**src/rtl/pos_trigger_pkg.sv**
```systemverilog
// Shared constants for position-triggered output blocks.
// Optional feature macro: POS_TRIGGER_REARM_EN (periodic re-arm).
package pos_trigger_pkg;

  localparam int POS_W   = 32;
  localparam int TIMER_W = 16;
  localparam int CNT_W   = 8;

  localparam logic [1:0] TRIG_IDLE    = 2'd0;
  localparam logic [1:0] TRIG_ARMED   = 2'd1;
  localparam logic [1:0] TRIG_PULSE   = 2'd2;
  localparam logic [1:0] TRIG_HOLDOFF = 2'd3;

  // Pulse width with zero promoted to one; one bit wider so timer+1 never wraps.
  function automatic logic [TIMER_W:0] eff_len(input logic [TIMER_W-1:0] len);
    return (len == '0) ? {{TIMER_W{1'b0}}, 1'b1} : {1'b0, len};
  endfunction

endpackage

```
**src/rtl/pos_cmp.sv**
```systemverilog
// Combinational signed position compare: dir=0 -> pos >= target, dir=1 -> pos <= target.
module pos_cmp
  import pos_trigger_pkg::*;
(
  input  logic [POS_W-1:0] pos,
  input  logic [POS_W-1:0] target,
  input  logic             dir,
  output logic             hit
);

  // Direction picks which side of the target counts as reached.
  always_comb begin
    hit = dir ? ($signed(pos) <= $signed(target))
              : ($signed(pos) >= $signed(target));
  end

endmodule

```
**src/rtl/pos_trigger_out.sv**
```systemverilog
// Position-triggered pulse output: arm with target/dir, fire a timed pulse
// when the live position reaches the target, then hold off before idling.
// Optional feature macro: POS_TRIGGER_REARM_EN adds period/rearm so that the
// target advances by period after each holdoff and the block re-arms itself.
module pos_trigger_out
  import pos_trigger_pkg::*;
#(
  parameter logic IDLE_LEVEL = 1'b0
) (
  input  logic               clk,
  input  logic               reset,
  input  logic [POS_W-1:0]   pos_in,
  input  logic [POS_W-1:0]   target,
  input  logic               dir,
  input  logic               arm,
  input  logic               cancel,
  input  logic [TIMER_W-1:0] pulse_len,
  input  logic [TIMER_W-1:0] holdoff,
`ifdef POS_TRIGGER_REARM_EN
  input  logic [POS_W-1:0]   period,
  input  logic               rearm,
`endif
  output logic               sig_out,
  output logic               busy,
  output logic               fired,
  output logic [POS_W-1:0]   fire_pos,
  output logic [CNT_W-1:0]   cycles
);

  logic [1:0]         state_q, state_d;
  logic [TIMER_W-1:0] timer_q, timer_d;
  logic [POS_W-1:0]   tgt_q, tgt_d;
  logic               dir_q, dir_d;
  logic               sig_q, sig_d;
  logic               busy_q, busy_d;
  logic               fired_q, fired_d;
  logic [POS_W-1:0]   fire_pos_q, fire_pos_d;
  logic [CNT_W-1:0]   cycles_q, cycles_d;
  logic               hit;
  logic [TIMER_W:0]   timer_nxt;
  logic               exit_armed;
  logic [POS_W-1:0]   next_tgt;

`ifdef POS_TRIGGER_REARM_EN
  logic rearm_q, rearm_d;
  assign exit_armed = rearm_q;
  assign next_tgt   = tgt_q + period;
`else
  assign exit_armed = 1'b0;
  assign next_tgt   = tgt_q;
`endif

  assign timer_nxt = {1'b0, timer_q} + 1'b1;

  pos_cmp u_cmp (
    .pos    (pos_in),
    .target (tgt_q),
    .dir    (dir_q),
    .hit    (hit)
  );

  // Next-state logic; cancel is applied last so it overrides arm and fire.
  always_comb begin
    state_d    = state_q;
    timer_d    = timer_q;
    tgt_d      = tgt_q;
    dir_d      = dir_q;
    sig_d      = IDLE_LEVEL;
    fired_d    = fired_q;
    fire_pos_d = fire_pos_q;
    cycles_d   = cycles_q;
`ifdef POS_TRIGGER_REARM_EN
    rearm_d    = rearm_q;
`endif
    case (state_q)
      TRIG_IDLE: begin
        if (arm) begin
          tgt_d   = target;
          dir_d   = dir;
          fired_d = 1'b0;
`ifdef POS_TRIGGER_REARM_EN
          rearm_d = rearm;
`endif
          state_d = TRIG_ARMED;
        end
      end
      TRIG_ARMED: begin
        // A reload cycle never fires; the new target is compared next cycle.
        if (arm) begin
          tgt_d   = target;
          dir_d   = dir;
          fired_d = 1'b0;
`ifdef POS_TRIGGER_REARM_EN
          rearm_d = rearm;
`endif
        end else if (hit) begin
          fire_pos_d = pos_in;
          fired_d    = 1'b1;
          cycles_d   = cycles_q + 1'b1;
          timer_d    = '0;
          sig_d      = ~IDLE_LEVEL;
          state_d    = TRIG_PULSE;
        end
      end
      TRIG_PULSE: begin
        if (timer_nxt >= eff_len(pulse_len)) begin
          timer_d = '0;
          if (holdoff != '0) begin
            state_d = TRIG_HOLDOFF;
          end else if (exit_armed) begin
            state_d = TRIG_ARMED;
            tgt_d   = next_tgt;
          end else begin
            state_d = TRIG_IDLE;
          end
        end else begin
          timer_d = timer_nxt[TIMER_W-1:0];
          sig_d   = ~IDLE_LEVEL;
        end
      end
      default: begin // TRIG_HOLDOFF
        if (timer_nxt >= {1'b0, holdoff}) begin
          timer_d = '0;
          if (exit_armed) begin
            state_d = TRIG_ARMED;
            tgt_d   = next_tgt;
          end else begin
            state_d = TRIG_IDLE;
          end
        end else begin
          timer_d = timer_nxt[TIMER_W-1:0];
        end
      end
    endcase
    if (cancel) begin
      state_d    = TRIG_IDLE;
      sig_d      = IDLE_LEVEL;
      timer_d    = '0;
      tgt_d      = tgt_q;
      dir_d      = dir_q;
      fired_d    = fired_q;
      fire_pos_d = fire_pos_q;
      cycles_d   = cycles_q;
`ifdef POS_TRIGGER_REARM_EN
      rearm_d    = rearm_q;
`endif
    end
    busy_d = (state_d != TRIG_IDLE);
  end

  // State and output registers; reset forces the output idle immediately.
  always_ff @(posedge clk or posedge reset) begin
    if (reset) begin
      state_q    <= TRIG_IDLE;
      timer_q    <= '0;
      tgt_q      <= '0;
      dir_q      <= 1'b0;
      sig_q      <= IDLE_LEVEL;
      busy_q     <= 1'b0;
      fired_q    <= 1'b0;
      fire_pos_q <= '0;
      cycles_q   <= '0;
`ifdef POS_TRIGGER_REARM_EN
      rearm_q    <= 1'b0;
`endif
    end else begin
      state_q    <= state_d;
      timer_q    <= timer_d;
      tgt_q      <= tgt_d;
      dir_q      <= dir_d;
      sig_q      <= sig_d;
      busy_q     <= busy_d;
      fired_q    <= fired_d;
      fire_pos_q <= fire_pos_d;
      cycles_q   <= cycles_d;
`ifdef POS_TRIGGER_REARM_EN
      rearm_q    <= rearm_d;
`endif
    end
  end

  assign sig_out  = sig_q;
  assign busy     = busy_q;
  assign fired    = fired_q;
  assign fire_pos = fire_pos_q;
  assign cycles   = cycles_q;

endmodule

```
**config.mk**
```make
export PLATFORM = ihp-sg13g2
export DESIGN_NAME = pos_trigger_out
export DESIGN_NICKNAME = d
export VERILOG_FILES = /design/src/rtl/pos_trigger_pkg.sv /design/src/rtl/pos_cmp.sv /design/src/rtl/pos_trigger_out.sv
export SDC_FILE = /design/constraint.sdc
export NUM_CORES = 1
export LEC_CHECK = 0
export ABC_AREA = 1
export ABC_CLOCK_PERIOD_IN_PS = 3200
export BUFFER_PORTS_ARGS = -buffer_cell sg13g2_buf_2
export CORE_ASPECT_RATIO = 0.7
export CORE_MARGIN = 20
export CORE_UTILIZATION = 59
export DETAILED_ROUTE_END_ITERATION = 6
export MAX_ROUTING_LAYER = Metal4
export PLACE_DENSITY = 0.88
export SLEW_MARGIN = 20
export SYNTH_ARGS = -nofsm -noshare
export SYNTH_HDL_FRONTEND = slang
export SYNTH_SLANG_ARGS = --single-unit
```
**constraint.sdc**
```tcl
create_clock -name clk -period 3.2 [get_ports clk]
set_input_delay 0.16 -clock clk [delete_from_list [all_inputs] [get_ports clk]]
set_output_delay 0.16 -clock clk [all_outputs]
set_load 0.02 [all_outputs]
```
==> impl_metrics.ini <==
[die]
die_w_um = 194
rows = 27
core-area_mm2 = 0.0157
die_y_um = 148
dieArea_mm2 = 0.0286
nWellTaps = 0
ioPinCount = 144
initial_core_util = 0.623

[final_layout]
area.growth.synth_to_final_pct = 21.7
mostFrequentLayoutCells = 186 x nand2_1, 143 x buf_2, 103 x inv_1
n_antenna_cell = 0
drive_above_1_share = 0.187
final_nets = 999
final_cell_area_mm2 = 0.0119
final_common_cell = nand2_1

[critical_path]
crit_path_start_kind = flop
cp.arrival_ns = 2.77
crit_type = reg2reg
path_max_fanout = 8
crit_path_end_kind = flop
required_ns = 3.36
rr_worst_depth = 22

[cts]
cts_htree_levels = 4
cts_resized = 0
cts-buffers-inserted = 17
clk_path_buf_depth = 2
clock_latency_ns = 0.30
cts_setup_buffers = 0
path_clk_slew_ns = 0.03
cts_tree = done
ctsRootBufferMaster = buf_8
cts_hold_buf = 0
cts.sinks = 94

[timing]
max_freq_mhz = 384
report.final.hold_viol_count = 0
setup_slack_ns = 0.595
period_share = 0.814
setup_violations = 0
maxSlewHeadroom = 0.895
fin_tns_setup_ns = 0
min_period_ns = 2.61
tightest_slew_ns = 0.263
maxSlewViolCount = 0
drv_fanout = 1
fin_skew_ns = 0.00824
rsz0062_at_grt = no

[status]
status = finished, violations left
violations = fanout limit

[yosys]
synthTopCellsByArea = dfrbpq_1 47%, nand2_1 14%, nor2_1 6.6%
syn_area_mm2 = 0.00977
synth_top_cell_by_area = dfrbpq_1
ys_types = 29
synth_fp_nets = 817
ys.flop_type = dfrbpq_1
ys_seq_area_frac = 0.472
avgSynthCellArea_um2 = 13.6
ys_ff_latch = 94
synth.top_cell.area_share = 0.472
syn_inst = 716
yosysWarnings = 1

[drt]
wl_mm = 21.4
detail_route.first_pass.iterations = 5
metal2Wirelength_mm = 11.3
wl_per_cell_um = 23.9
drcViolationCount = 0
ant_nets = 0
viasPerCell = 5.73
drtIter0Drc = 246
wl_metal4_um = 569
wl_metal3_mm = 9.57
num_vias = 5150

[power_and_ir_drop]
peakVddDrop_mv = 3.07
power.static_leakage_nw = 317
design_power_total_w = 0.00400
power_density_mw_per_mm2 = 337

[global_routing]
gr-total-overflow = 0
grt_max_degree = 17
grt_pass1_vias = 5379
track_usage = 0.139
antenna_found_initial = 0
grt_pass1_wl_mm = 33.4

[place]
numPortBuffers = 143
place_congestion = 0.702
postPlaceCellArea_mm2 = 0.0111
dp_slack_ns = 0.571
dpl.hpwl_mm = 17.8

[job]
max_cap_viol_count = 0

[hold_path]
hp-class = in2reg
min_path_cells = 3
layout make-up:
type / count / area, µm²
sequential: 94 / 4600
multi-input combinational: 500 / 4370
fill: 704 / 3790
timing repair buffer: 184 / 1590
clock buffer: 17 / 749
inverter: 101 / 550
clock inverter: 2 / 10.9
path summary, 6_finish.rpt:
check / start / slack, ns / to
max: next_tgt[14] / 0.59 / fire_pos[7]
min: target[26] / 0.04 / next_tgt[26]
max reg2reg: next_tgt[14] / 0.59 / fire_pos[7]
min reg2reg: cycles[7] / 0.28 / cycles[7]
max in group asynchronous: reset / 2.13 / timer_q[5]
min in group asynchronous: reset / 0.16 / fire_pos[6]
synth_stat cells, types with 9 or more instances:
library cell / instances
nand2b_1: 10
xnor2_1: 9
nor2_1: 89
nand3_1: 24
nand2_1: 186
buf_1: 17
a22oi_1: 18
inv_1: 101
nor3_1: 11
mux2_1: 16
nand4_1: 9
dfrbpq_1: 94
o21ai_1: 43
a21oi_1: 47
stage by stage:
| step | cells | util | hold slack [ns] |
|---|---|---|---|
| floorplan | 716 | - | 0.271 |
| global placement | 879 | 0.709 | 0.268 |
| detailed placement | 879 | 0.709 | 0.273 |
| CTS | 898 | 0.758 | 0.0255 |
| global route | 898 | 0.758 | 0.0129 |
| finish | 898 | 0.758 | 0.0377 |
sequential cells by signal, summed over array words and instances (netlist names):
signal    count
sig_out       1
fire_pos     32
timer_q      16
busy          1
fired         1
dir_q         1
state_q       2
next_tgt     32
cycles        8
critical path, stage by stage, from the launching register on:
cell	delay, ns
dfrbpq_1	0.18
inv_1	0.04
a22oi_1	0.10
inv_1	0.05
nor3_1	0.16
nand3_1	0.11
nor4_1	0.16
a21oi_1	0.10
nand2_1	0.08
nand2_1	0.06
nand2_1	0.04
nand2_1	0.05
nand2_1	0.08
nand2_1	0.06
nand2_1	0.04
nand2_1	0.10
nand3_1	0.08
buf_1	0.20
buf_1	0.24
buf_1	0.22
buf_1	0.20
nand2_1	0.08
o21ai_1	0.04
routing by layer:
layer / global-route usage / up-vias / share of wire
Metal3: 0.163 / 145 / 0.45
Metal5: - / - / 0
Metal1: - / 2715 / -
Metal2: 0.249 / 2290 / 0.53
Metal4: 0 / 0 / 0.027
cells by family after synthesis:
logic type	share of synthesized area
DFF	0.472
xor gates and xnor gates	0.0223
muxes	0.0297
and+or+nand+nor	0.289
AOI/OAI and AO/OA	0.106
buffers and inverters	0.0808
where the power goes:
part           internal (W)  switching, W
clock network      0.000749      0.000337
registers           0.00200      0.000130
logic              0.000321      0.000468
Note: power is estimated with default switching activity, not from simulation.
